### config.mk
export PLATFORM = ihp-sg13g2
export DESIGN_NAME = mem_access_ctrl
export DESIGN_NICKNAME = d
export VERILOG_FILES = /design/src/rtl/cpu_pkg.sv /design/src/rtl/wait_counter.sv /design/src/rtl/mem_access_ctrl.sv
export SDC_FILE = /design/constraint.sdc
export NUM_CORES = 1
export LEC_CHECK = 0
export ABC_AREA = 1
export BUFFER_PORTS_ARGS = -buffer_cell sg13g2_buf_4
export CAP_MARGIN = 20
export CORE_MARGIN = 18
export CORE_UTILIZATION = 53
export DETAILED_ROUTE_END_ITERATION = 10
export GPL_ROUTABILITY_DRIVEN = 0
export PLACE_DENSITY_LB_ADDON = 0.2
export SYNTH_ARGS = -nofsm -noshare
export SYNTH_HDL_FRONTEND = slang
export SYNTH_SLANG_ARGS = --single-unit
### constraint.sdc
create_clock -name clk -period 1.6 [get_ports clk]
set_clock_uncertainty 0.2 [all_clocks]
set_input_delay 0.32 -clock clk [delete_from_list [all_inputs] [get_ports clk]]
set_output_delay 0.32 -clock clk [all_outputs]
set_load 0.1 [all_outputs]
### src/rtl/cpu_pkg.sv
// rtl/cpu_pkg.sv - shared datapath width and memory sequencer state type
package cpu_pkg;

  localparam int WORD_W = 16;

  typedef enum logic [1:0] {IDLE, ACCESS, DONE} mem_state_t;

endpackage

### src/rtl/wait_counter.sv
// rtl/wait_counter.sv - saturating cycle counter with synchronous clear and enable
module wait_counter #(
  parameter int CNT_W = 4
) (
  input  logic             clk,
  input  logic             rst_n,
  input  logic             clear,
  input  logic             enable,
  output logic [CNT_W-1:0] count
);

  localparam logic [CNT_W-1:0] CNT_MAX = '1;

  always_ff @(posedge clk or negedge rst_n) begin
    if (!rst_n) begin
      count <= '0;
    end else if (clear) begin
      count <= '0;
    end else if (enable && (count != CNT_MAX)) begin
      count <= count + 1'b1;
    end
  end

endmodule

### src/rtl/mem_access_ctrl.sv
// rtl/mem_access_ctrl.sv - single-request memory access sequencer with min-wait ack qualification
// Optional access timeout enabled by defining MEM_TIMEOUT_EN.
module mem_access_ctrl
  import cpu_pkg::*;
#(
  parameter int WIDTH    = WORD_W,
  parameter int MIN_WAIT = 1,
  parameter int TIMEOUT  = 15,
  parameter int CNT_W    = 4
) (
  input  logic             clk,
  input  logic             rst_n,
  input  logic             req_valid,
  output logic             req_ready,
  input  logic             req_we,
  input  logic [WIDTH-1:0] req_addr,
  input  logic [WIDTH-1:0] req_wdata,
  output logic             rsp_valid,
  output logic [WIDTH-1:0] rsp_rdata,
  output logic             rsp_err,
  output logic             mem_ce,
  output logic             mem_we,
  output logic [WIDTH-1:0] mem_addr,
  output logic [WIDTH-1:0] mem_wdata,
  input  logic [WIDTH-1:0] mem_rdata,
  input  logic             mem_ack,
  output logic             busy
);

  localparam logic [CNT_W-1:0] MIN_WAIT_C = CNT_W'(MIN_WAIT);

  if ((2 ** CNT_W) <= MIN_WAIT || (2 ** CNT_W) <= TIMEOUT) begin : g_cnt_w_check
    $error("mem_access_ctrl: CNT_W too narrow for MIN_WAIT/TIMEOUT");
  end

  mem_state_t       state;
  logic [CNT_W-1:0] wait_cnt;
  logic             ack_ok;
  logic             timeout_hit;

  // Counter sits at zero while idle so it starts every access from zero.
  wait_counter #(.CNT_W(CNT_W)) u_wait_counter (
    .clk    (clk),
    .rst_n  (rst_n),
    .clear  (state == IDLE),
    .enable (state == ACCESS),
    .count  (wait_cnt)
  );

  assign ack_ok = mem_ack && (wait_cnt >= MIN_WAIT_C);

`ifdef MEM_TIMEOUT_EN
  // Fires in the ACCESS cycle whose closing edge brings the count to TIMEOUT.
  localparam logic [CNT_W-1:0] TIMEOUT_LAST = CNT_W'(TIMEOUT - 1);
  assign timeout_hit = (wait_cnt >= TIMEOUT_LAST);
`else
  assign timeout_hit = 1'b0;
`endif

  always_ff @(posedge clk or negedge rst_n) begin
    if (!rst_n) begin
      state     <= IDLE;
      req_ready <= 1'b1;
      busy      <= 1'b0;
      mem_ce    <= 1'b0;
      mem_we    <= 1'b0;
      mem_addr  <= '0;
      mem_wdata <= '0;
      rsp_valid <= 1'b0;
      rsp_err   <= 1'b0;
      rsp_rdata <= '0;
    end else begin
      rsp_valid <= 1'b0;
      case (state)
        IDLE: begin
          if (req_valid) begin
            state     <= ACCESS;
            req_ready <= 1'b0;
            busy      <= 1'b1;
            mem_ce    <= 1'b1;
            mem_we    <= req_we;
            mem_addr  <= req_addr;
            mem_wdata <= req_wdata;
          end
        end
        ACCESS: begin
          // A qualified ack beats a timeout reached in the same cycle.
          if (ack_ok || timeout_hit) begin
            state     <= DONE;
            mem_ce    <= 1'b0;
            mem_we    <= 1'b0;
            rsp_valid <= 1'b1;
            rsp_err   <= !ack_ok;
            if (ack_ok && !mem_we) begin
              rsp_rdata <= mem_rdata;
            end
          end
        end
        DONE: begin
          state     <= IDLE;
          req_ready <= 1'b1;
          busy      <= 1'b0;
          rsp_err   <= 1'b0;
        end
        default: begin
          state     <= IDLE;
          req_ready <= 1'b1;
          busy      <= 1'b0;
          mem_ce    <= 1'b0;
          mem_we    <= 1'b0;
        end
      endcase
    end
  end

endmodule

==> qor.txt, run 1 <==
Routed Antenna Nets - 0
Final Total Pwr - 8.51 mW
max-fanout violation count - 1
synth warn - 1
detailed-routing wirelength on Metal2 - 6.62 mm
All-Layer GR Usage - 0.101
final setup violation count - 0
VDD IR max - 7.27 mV
Final Non-Filler Cells - 388
CP Max Fanout - 8
Die W - 128 um
vias in the first global route - 2304
via-per-instance ratio - 5.47
fill count - 249
CP Cell Sequence - nor2_2 -> inv_1 -> nor2_2 -> buf_1 -> mux2_1
placed cell area - 6000 sq um
initial DRC count - 164
initial antenna violation count - 0
Final Hold Slack - 92.7 ps
Area contributors post-synth - dfrbpq_1, mux2_1, nand2_1, nand3_1, buf_8
Worst EP required - 1610 ps
CTS tree - built
final wirelength - 11.4 mm
final net count - 439
DRT Pass-1 Iters - 4
placed cell count - 316
final hold vios - 0
die area - 16300 sq um
Setup crit end kind - register
Final period util - 0.859
Routed Metal4 length - 400 um
io pins - 107
Max Fclk - 728 MHz
P&R area growth vs syn - 62.7%
slew margin rel. - 0.870
Tmin final - 1370 ps
most common cell in the netlist - dfrbpq_1
first-pass GRT wire length - 16.9 mm
pwr dens - 1170 nW/um^2
Main synth FF type - dfrbpq_1
Final Util - 0.876
Seq cells post-synth - 60
core box area - 8270 sq um
WL per Instance - 29.3 um
Syn Nets - 249
clock tree sinks - 60
vias - 2121
# H-tree levels - 4
Avg Inst Size Synth - 22.7 sq um
top post-synthesis cells by count - dfrbpq_1, nand2_1, mux2_1, nand3_1, inv_1
largest area contributor in the netlist - dfrbpq_1
Worst-Skew Late Latency - 330 ps
CP Buf/Inv Count - 2
sequential area share after synthesis - 0.660
pin count of the biggest net entering global routing - 17
routed wl Metal3 - 4.36 mm
critical path's top delay family - buffers and inverters
Critical Path AT - 1380 ps
Yosys top cell area share - 0.660
run status - finished, violations left
Worst path max stage delay - 270 ps
GRT Max-Usage Layer - Metal2
clk root buf - buf_4
gr ovfl total - 0
kind of critical path - register to register
row cnt - 24
initial cell density of the core - 0.538
CTS max path bufs - 2
# DRC - 0
Critical Path Start Type - register
Distinct cells, synth - 19
crit-path most repeated cell - nor2_2
clock-pin slew on the worst setup and hold paths - 30 ps
GR Util Metal4 - 0.00771
Slowest cell on crit path - buf_1
Setup TNS - 0 ps
Metal2 usage - 0.277
final instance area - 7250 sq um
failing checks - max-fanout violations
GRT Metal3 Usage - 0.137
# port buffers - 106
Leakage - 149 nW
Gate Count Post-Synth - 196
maxcap violations - 0
HPWL Detailed - 7.46 mm
setup ws final - 226 ps
Worst-Margin Slew - 327 ps
HP Class - register to register
pre-CTS setup slack - 173 ps
die span in y - 128 um
CTS buffer count - 17
fraction of layout cells with a size suffix above 1 - 0.353
Max Slew Vio Count - 0
RSZ-0062 raised after global routing - no
TAP cells - 0
diodes inserted - 0
Mapped Area - 4450 sq um
area by class of cell:
cell class                      count  area [sq um]  share of cell area
Sequential cell                    60          2940               0.406
Timing Repair Buffer              179          2550               0.351
Multi-Input combinational cell    116          1280               0.176
Clock buffer                       17           392              0.0541
Inverter                           12          74.4              0.0103
Clock inverter                      4          21.8             0.00300
timing repair:
action / in CTS / in global routing
gates resized for setup: 0 / 0
hold buffers: 51 / 0
endpoints found under the hold margin: 52 / 0
setup buffers: 0 / 0
worst reg2reg max path, stage by stage (launching register included):
cell,delay (ps)
dfrbpq_1,240
nor2_2,80
inv_1,60
nor2_2,170
buf_1,270
mux2_1,230
path summary, 6_finish.rpt:
kind / slack [ps] / from / cells after the start / end
min reg2reg: 90 / rsp_err$_DFFE_PN0P_ / 2 / rsp_err$_DFFE_PN0P_
min in group asynchronous: 370 / rst_n / 2 / rsp_rdata[14]$_DFFE_PN0P_
max in group asynchronous: 400 / rst_n / 4 / mem_addr[7]$_DFFE_PN0P_
min: 90 / rsp_err$_DFFE_PN0P_ / 2 / rsp_err$_DFFE_PN0P_
max: 230 / state[1]$_DFFE_PN0P_ / 5 / mem_wdata[11]$_DFFE_PN0P_
max reg2reg: 230 / state[1]$_DFFE_PN0P_ / 5 / mem_wdata[11]$_DFFE_PN0P_
cell usage in the layout, fill, tap and decap left out:
master	n
nor2_1	6
mux2_1	32
a21o_1	1
buf_1	17
inv_4	1
nand2_2	2
a22oi_1	1
nor2_2	4
buf_4	108
dfrbpq_1	60
o21ai_1	4
a21oi_1	5
and3_1	1
inv_1	13
buf_2	4
buf_8	16
nand4_1	1
nand3_1	16
nand2_1	43
inv_2	2
dlygate4sd3_1	51
flip-flops by register name, indices dropped and copies added, names as in the netlist:
register              count
state                     2
rsp_err                   1
rsp_rdata                16
u_wait_counter.count      4
busy                      1
mem_we                    1
rsp_valid                 1
mem_ce                    1
mem_addr                 16
mem_wdata                16
req_ready                 1
power breakdown:
part / internal, mW / switching (mW) / total, mW
clock: 0.759 / 0.428 / 1.19
sequential: 2.99 / 0.306 / 3.30
combinational: 1.20 / 2.83 / 4.03
total: 4.95 / 3.56 / 8.51
metal layers:
layer   vias to the layer above  share of wire
Metal1                     1082              -
Metal3                       49           0.38
Metal5                        -              0
Metal4                        0          0.035
Metal2                      990           0.58
logic make-up after synthesis:
logic type	count (synthesis)	synth area share
multiplexers	32	0.130
AND/OR/NAND/NOR	73	0.132
buffers and inverters	20	0.0538
AO/OA/AOI/OAI	11	0.0236
flip-flops	60	0.660
No activity file was read; power rests on OpenSTA's default activity.
==> run 2: changes to the inputs <==
--- a/config.mk
+++ b/config.mk
@@ -9,7 +9,7 @@
 export BUFFER_PORTS_ARGS = -buffer_cell sg13g2_buf_4
 export CAP_MARGIN = 20
 export CORE_MARGIN = 18
-export CORE_UTILIZATION = 53
+export CORE_UTILIZATION = 35
 export DETAILED_ROUTE_END_ITERATION = 10
 export GPL_ROUTABILITY_DRIVEN = 0
 export PLACE_DENSITY_LB_ADDON = 0.2
==> qor.txt, run 2 (same netlist as run 1, synthesis figures left out) <==
Final period util - 0.808 (-0.0506)
Max Fclk - 773 MHz (+6.3%)
WL per Instance - 24.2 um (-18%)
Sw Ratio - 0.409 (-0.00966)
final net count - 438 (-0.23%)
area of the multi-input gates - 1280 sq um (unchanged)
fraction of layout cells with a size suffix above 1 - 0.354 (+0.000912)
HP Class - register to register
Clk pwr share - 0.140 (about the same)
Setup TNS - 0 ps (unchanged)
FF+latch area - 2940 sq um (unchanged)
Tmin final - 1290 ps (-81.0 ps)
final setup violation count - 0 (unchanged)
Post-CTS Resized - 0 (unchanged)
Hold Path Depth - 2 (unchanged)
Leakage - 388 nW (+160%)
Worst-Skew Late Latency - 330 ps (about the same)
max-fanout violation count - 1 (unchanged)
VDD IR max - 9.00 mV (+24%)
core box area - 12300 sq um (+49%)
most frequent cells in the layout - buf_4, dfrbpq_1, dlygate4sd3_1
initial DRC count - 55 (-66%)
Internal Pwr Total - 4.94 mW (-0.13%)
# port buffers - 106 (unchanged)
CTS max path bufs - 2 (unchanged)
via-per-instance ratio - 5.02 (-8.1%)
slew margin rel. - 0.913 (+0.0434)
fill count - 640 (+160%)
clock tree sinks - 60 (unchanged)
pin count of the biggest net entering global routing - 17 (unchanged)
Final Hold Slack - 85.2 ps (-7.45 ps)
Routed Antenna Nets - 0 (unchanged)
io pins - 107 (unchanged)
Critical Path AT - 1300 ps (-80 ps)
first-pass GRT wire length - 14.9 mm (-12%)
CTS tree - built
vias - 1944 (-8.3%)
die span in y - 149 um (+17%)
run status - finished, violations left
All-Layer GR Usage - 0.0622 (-0.0384)
CP Max Fanout - 8 (unchanged)
placed cell count - 315 (-0.32%)
clk root buf - buf_4
Max Slew Vio Count - 0 (unchanged)
RSZ-0062 raised after global routing - no
Final Util - 0.588 (-0.288)
sw power - 3.42 mW (-4.0%)
pwr dens - 1160 nW/um^2 (-1.6%)
Comb power frac - 0.472 (-0.002)
maxcap violations - 0 (unchanged)
Worst EP required - 1610 ps (about the same)
final wirelength - 9.35 mm (-18%)
HPWL Detailed - 6.98 mm (-6.4%)
die area - 22100 sq um (+36%)
Die W - 149 um (+17%)
final hold vios - 0 (unchanged)
commonest non-fill, non-tap cell in the layout - buf_4
Critical Path Start Type - register
Worst-Margin Slew - 218 ps (-109 ps)
Final Non-Filler Cells - 387 (-0.26%)
cell depth of the worst flop-to-flop path - 5 (unchanged)
# DRC - 0 (unchanged)
P&R area growth vs syn - 62.4%
row cnt - 29 (+21%)
vias in the first global route - 2245 (-2.6%)
diodes inserted - 0 (unchanged)
Setup crit end kind - register
Regs by FF count - mem_addr: 16 flops, mem_wdata: 16 flops, rsp_rdata: 16 flops
gr ovfl total - 0 (unchanged)
kind of critical path - register to register
CTS buffer count - 17 (unchanged)
# H-tree levels - 4 (unchanged)
DRT Pass-1 Iters - 4 (unchanged)
failing checks - max-fanout violations
TAP cells - 0 (unchanged)
power share of the sequential group - 0.389 (+0.002)
clock-pin slew on the worst setup and hold paths - 30 ps (about the same)
initial cell density of the core - 0.362 (-0.177)
initial antenna violation count - 0 (unchanged)
Final Total Pwr - 8.36 mW (-1.8%)
==> run 2: power by group through the flow <==
stage | sequential [mW] | clock [mW] | combinational, mW
6_report | 3.25 | 1.17 | 3.94
5_1_grt | 3.32 | 1.27 | 4.12
4_1_cts | 3.26 | 1.20 | 3.98
3_5_place_dp | 3.28 | 0 | 3.89
3_3_place_gp | 3.28 | 0 | 3.88
2_1_floorplan | 5.33 | 0 | 0.830
==> run 2: final timing paths <==
kind	startpoint	to	slack, ps
min in group asynchronous	rst_n	rsp_rdata[0]$_DFFE_PN0P_	380
hold / removal	rsp_err$_DFFE_PN0P_	rsp_err$_DFFE_PN0P_	90
hold reg to reg	rsp_err$_DFFE_PN0P_	rsp_err$_DFFE_PN0P_	90
setup reg to reg	state[1]$_DFFE_PN0P_	mem_wdata[3]$_DFFE_PN0P_	310
max in group asynchronous	rst_n	mem_wdata[14]$_DFFE_PN0P_	450
setup / recovery	state[1]$_DFFE_PN0P_	mem_wdata[3]$_DFFE_PN0P_	310
==> run 2: repair_timing <==
item                                   in CTS  in global routing
endpoints found under the hold margin      52                  0
setup buffers                               0                  0
hold buffers                               51                  0
==> run 2: per-stage QoR <==
| step | setup slack, ps | cell area, sq um |
|---|---|---|
| 5_1_grt | 180 | 7240 |
| 4_1_cts | 285 | 7240 |
| 6_report | 307 | 7240 |
| 3_5_place_dp | 246 | 5990 |
| 2_1_floorplan | 279 | 4450 |
| 3_3_place_gp | 278 | 5990 |
==> run 2: cell type report <==
type                            count  area share
Clock buffer                       17      0.0542
Clock inverter                      4     0.00301
Inverter                           12      0.0103
Multi-Input combinational cell    116       0.176
Sequential cell                    60       0.406
Timing Repair Buffer              178       0.350
==> run 2: per-layer routing <==
metal   vias up  wire, um  GRT usage
Metal5        -         0          0
Metal4        0        35          0
Metal3       10      4490      0.105
Metal2      856      4820      0.148
Metal1     1078         -          -
==> run 2: worst max-delay path, stage by stage, from the launching register on <==
cell and delay [ps]:
dfrbpq_1 250, nor2_2 80, inv_1 60, nor2_2 130, buf_1 240, mux2_1 210
==> run 3: changes to the inputs <==
==> constraint.sdc (replaced) <==
create_clock -name clk -period 1.1 [get_ports clk]
set_clock_uncertainty 0.2 [all_clocks]
set_input_delay 0.22 -clock clk [delete_from_list [all_inputs] [get_ports clk]]
set_output_delay 0.22 -clock clk [all_outputs]
set_load 0.1 [all_outputs]
==> qor.txt, run 3 (same netlist as run 1, synthesis figures left out) <==
Max Slew Vio Count - 0 (unchanged)
Sw Ratio - 0.378 (-0.0312)
slew margin rel. - 0.901 (-0.0120)
Critical Path AT - 1080 ps (-220 ps)
power share of the sequential group - 0.358 (-0.031)
Final period util - 0.977 (+0.169)
vias - 2038 (+4.8%)
# H-tree levels - 4 (unchanged)
row cnt - 29 (unchanged)
WL per Instance - 25.1 um (+4.1%)
Leakage - 350 nW (-9.9%)
setup ws final - 25.3 ps (-281 ps)
HP Class - primary input to register
pwr dens - 1680 nW/um^2 (+45%)
clk root buf - buf_4
GR Util Metal4 - 0 (unchanged)
die area - 22100 sq um (unchanged)
fill count - 530 (-17%)
Worst-Skew Late Latency - 320 ps (about the same)
GRT Metal3 Usage - 0.105 (-0.000641)
reg2reg end - mem_addr[3]$_DFFE_PN0P_
final setup violation count - 0 (unchanged)
maxcap violations - 0 (unchanged)
clock-pin slew on the worst setup and hold paths - 30 ps (about the same)
cell depth of the worst flop-to-flop path - 6 (+1)
P&R area growth vs syn - 91.3%
kind of critical path - register to register
Regs by FF count - mem_addr: 16 flops, mem_wdata: 16 flops, rsp_rdata: 16 flops
Clk pwr share - 0.130 (-0.010)
Comb power frac - 0.513 (+0.041)
Setup crit end kind - register
final net count - 455 (+3.9%)
placed cell count - 323 (+2.5%)
DRT Pass-1 Iters - 4 (unchanged)
core box area - 12300 sq um (unchanged)
die span in y - 149 um (unchanged)
final instance area - 8520 sq um (+18%)
Reg-to-Reg Start - state[0]$_DFFE_PN0P_
initial cell density of the core - 0.362 (unchanged)
TAP cells - 0 (unchanged)
RSZ-0062 raised after global routing - yes
Critical Path Start Type - register
Internal Pwr Total - 8.90 mW (+80%)
CTS max path bufs - 2 (unchanged)
initial DRC count - 78 (+42%)
# port buffers - 106 (unchanged)
GRT Max-Usage Layer - Metal2
placed cell area - 6250 sq um (+4.3%)
final hold vios - 0 (unchanged)
Tmin final - 1070 ps (-219 ps)
worst reg-to-reg setup slack - 30 ps (-280 ps)
diodes inserted - 0 (unchanged)
Max Fclk - 930 MHz (+20%)
sw power - 5.40 mW (+58%)
io pins - 107 (unchanged)
Worst EP required - 1100 ps (-510 ps)
Worst-Margin Slew - 248 ps (+30.1 ps)
Worst Setup EP - mem_addr[3]$_DFFE_PN0P_
gr ovfl total - 0 (unchanged)
final wirelength - 10.4 mm (+12%)
Final Hold Slack - 84.1 ps (-1.10 ps)
clock tree sinks - 60 (unchanged)
most frequent cells in the layout - buf_8, dfrbpq_2, buf_4
fraction of layout cells with a size suffix above 1 - 0.535 (+0.181)
max-fanout violation count - 1 (unchanged)
run status - finished, violations left
initial antenna violation count - 0 (unchanged)
crit path from - state[0]$_DFFE_PN0P_
Setup TNS - 0 ps (unchanged)
pre-CTS setup slack - -37.3 ps (-283 ps)
failing checks - max-fanout violations
CP Max Fanout - 5 (-3)
HPWL Detailed - 7.09 mm (+1.5%)
Die W - 149 um (unchanged)
pin count of the biggest net entering global routing - 17 (unchanged)
CTS buffer count - 17 (unchanged)
All-Layer GR Usage - 0.0652 (+0.00301)
# DRC - 0 (unchanged)
via-per-instance ratio - 4.91 (-2.2%)
CTS tree - built
commonest non-fill, non-tap cell in the layout - buf_8
Final Non-Filler Cells - 415 (+7.2%)
Routed Antenna Nets - 0 (unchanged)
Metal2 usage - 0.163 (+0.0147)
VDD IR max - 20.8 mV (+130%)
first-pass GRT wire length - 15.7 mm (+5.1%)
vias in the first global route - 2330 (+3.8%)
==> run 3: cell types whose count changed in the layout (fill, tap and decap cells not counted), moves of 2 or more <==
cell / delta
buf_1: +17
buf_16: +10
buf_2: -3
buf_4: -52
buf_8: +56
dfrbpq_1: -55
dfrbpq_2: +55
inv_1: -2
nand2_1: -16
nand2_2: +16
==> run 3: worst min path at each step <==
stage | startpoint | cells after the start | to
after CTS | req_valid | 5 | mem_wdata[0]$_DFFE_PN0P_
after global routing | req_valid | 5 | busy$_DFFE_PN0P_
after detailed placement | rsp_err$_DFFE_PN0P_ | 2 | rsp_err$_DFFE_PN0P_
after global placement | rsp_err$_DFFE_PN0P_ | 2 | rsp_err$_DFFE_PN0P_
after floorplan | u_wait_counter.count[1]$_DFFE_PN0P_ | 2 | u_wait_counter.count[1]$_DFFE_PN0P_
final | req_valid | 5 | busy$_DFFE_PN0P_
==> run 3: layer usage <==
metal / part of all wire / routed length (um)
Metal2: 0.57 / 5970
Metal3: 0.42 / 4410
Metal4: 0.0060 / 63
Metal5: 0 / 0
==> run 3: area by class of cell <==
| type | count | area (sq um) | area share |
|---|---|---|---|
| Inverter | 12 | 81.6 | 0.00958 |
| Multi-Input combinational cell | 116 | 1340 | 0.157 |
| Clock buffer | 28 | 472 | 0.0554 |
| Timing Repair Buffer | 195 | 3570 | 0.419 |
| Sequential cell | 60 | 3040 | 0.357 |
| Clock inverter | 4 | 21.8 | 0.00256 |
==> run 3: repair_timing <==
item | 4_1_cts | 5_1_grt
setup buffers | 0 | 10
pin swaps | 0 | 12
hold endpoints to repair | 56 | 0
resized for setup | 59 | 81
hold buffers | 51 | 0
setup endpoints to repair | 63 | 96
==> run 3: worst max-delay path: stages, from the launching register on <==
cell and delay (ps):
dfrbpq_2 200, nor2_2 80, inv_2 40, nor2_2 80
buf_8 110, buf_8 80, mux2_1 160
==> run 3: power groups by stage <==
stage               combinational [mW]  sequential (mW)  clock [mW]
floorplan                         1.21             7.77           0
global placement                  5.90             4.74           0
detailed placement                5.93             4.73           0
CTS                               6.89             4.89        1.90
global route                      7.63             5.20        2.00
finish                            7.33             5.12        1.85
==> run 3: stage by stage <==
| step | utilization | total power, mW |
|---|---|---|
| global placement | 0.507 | 10.6 |
| finish | 0.692 | 14.3 |
| floorplan | - | 8.98 |
| CTS | 0.655 | 13.7 |
| global route | 0.692 | 14.8 |
| detailed placement | 0.507 | 10.7 |
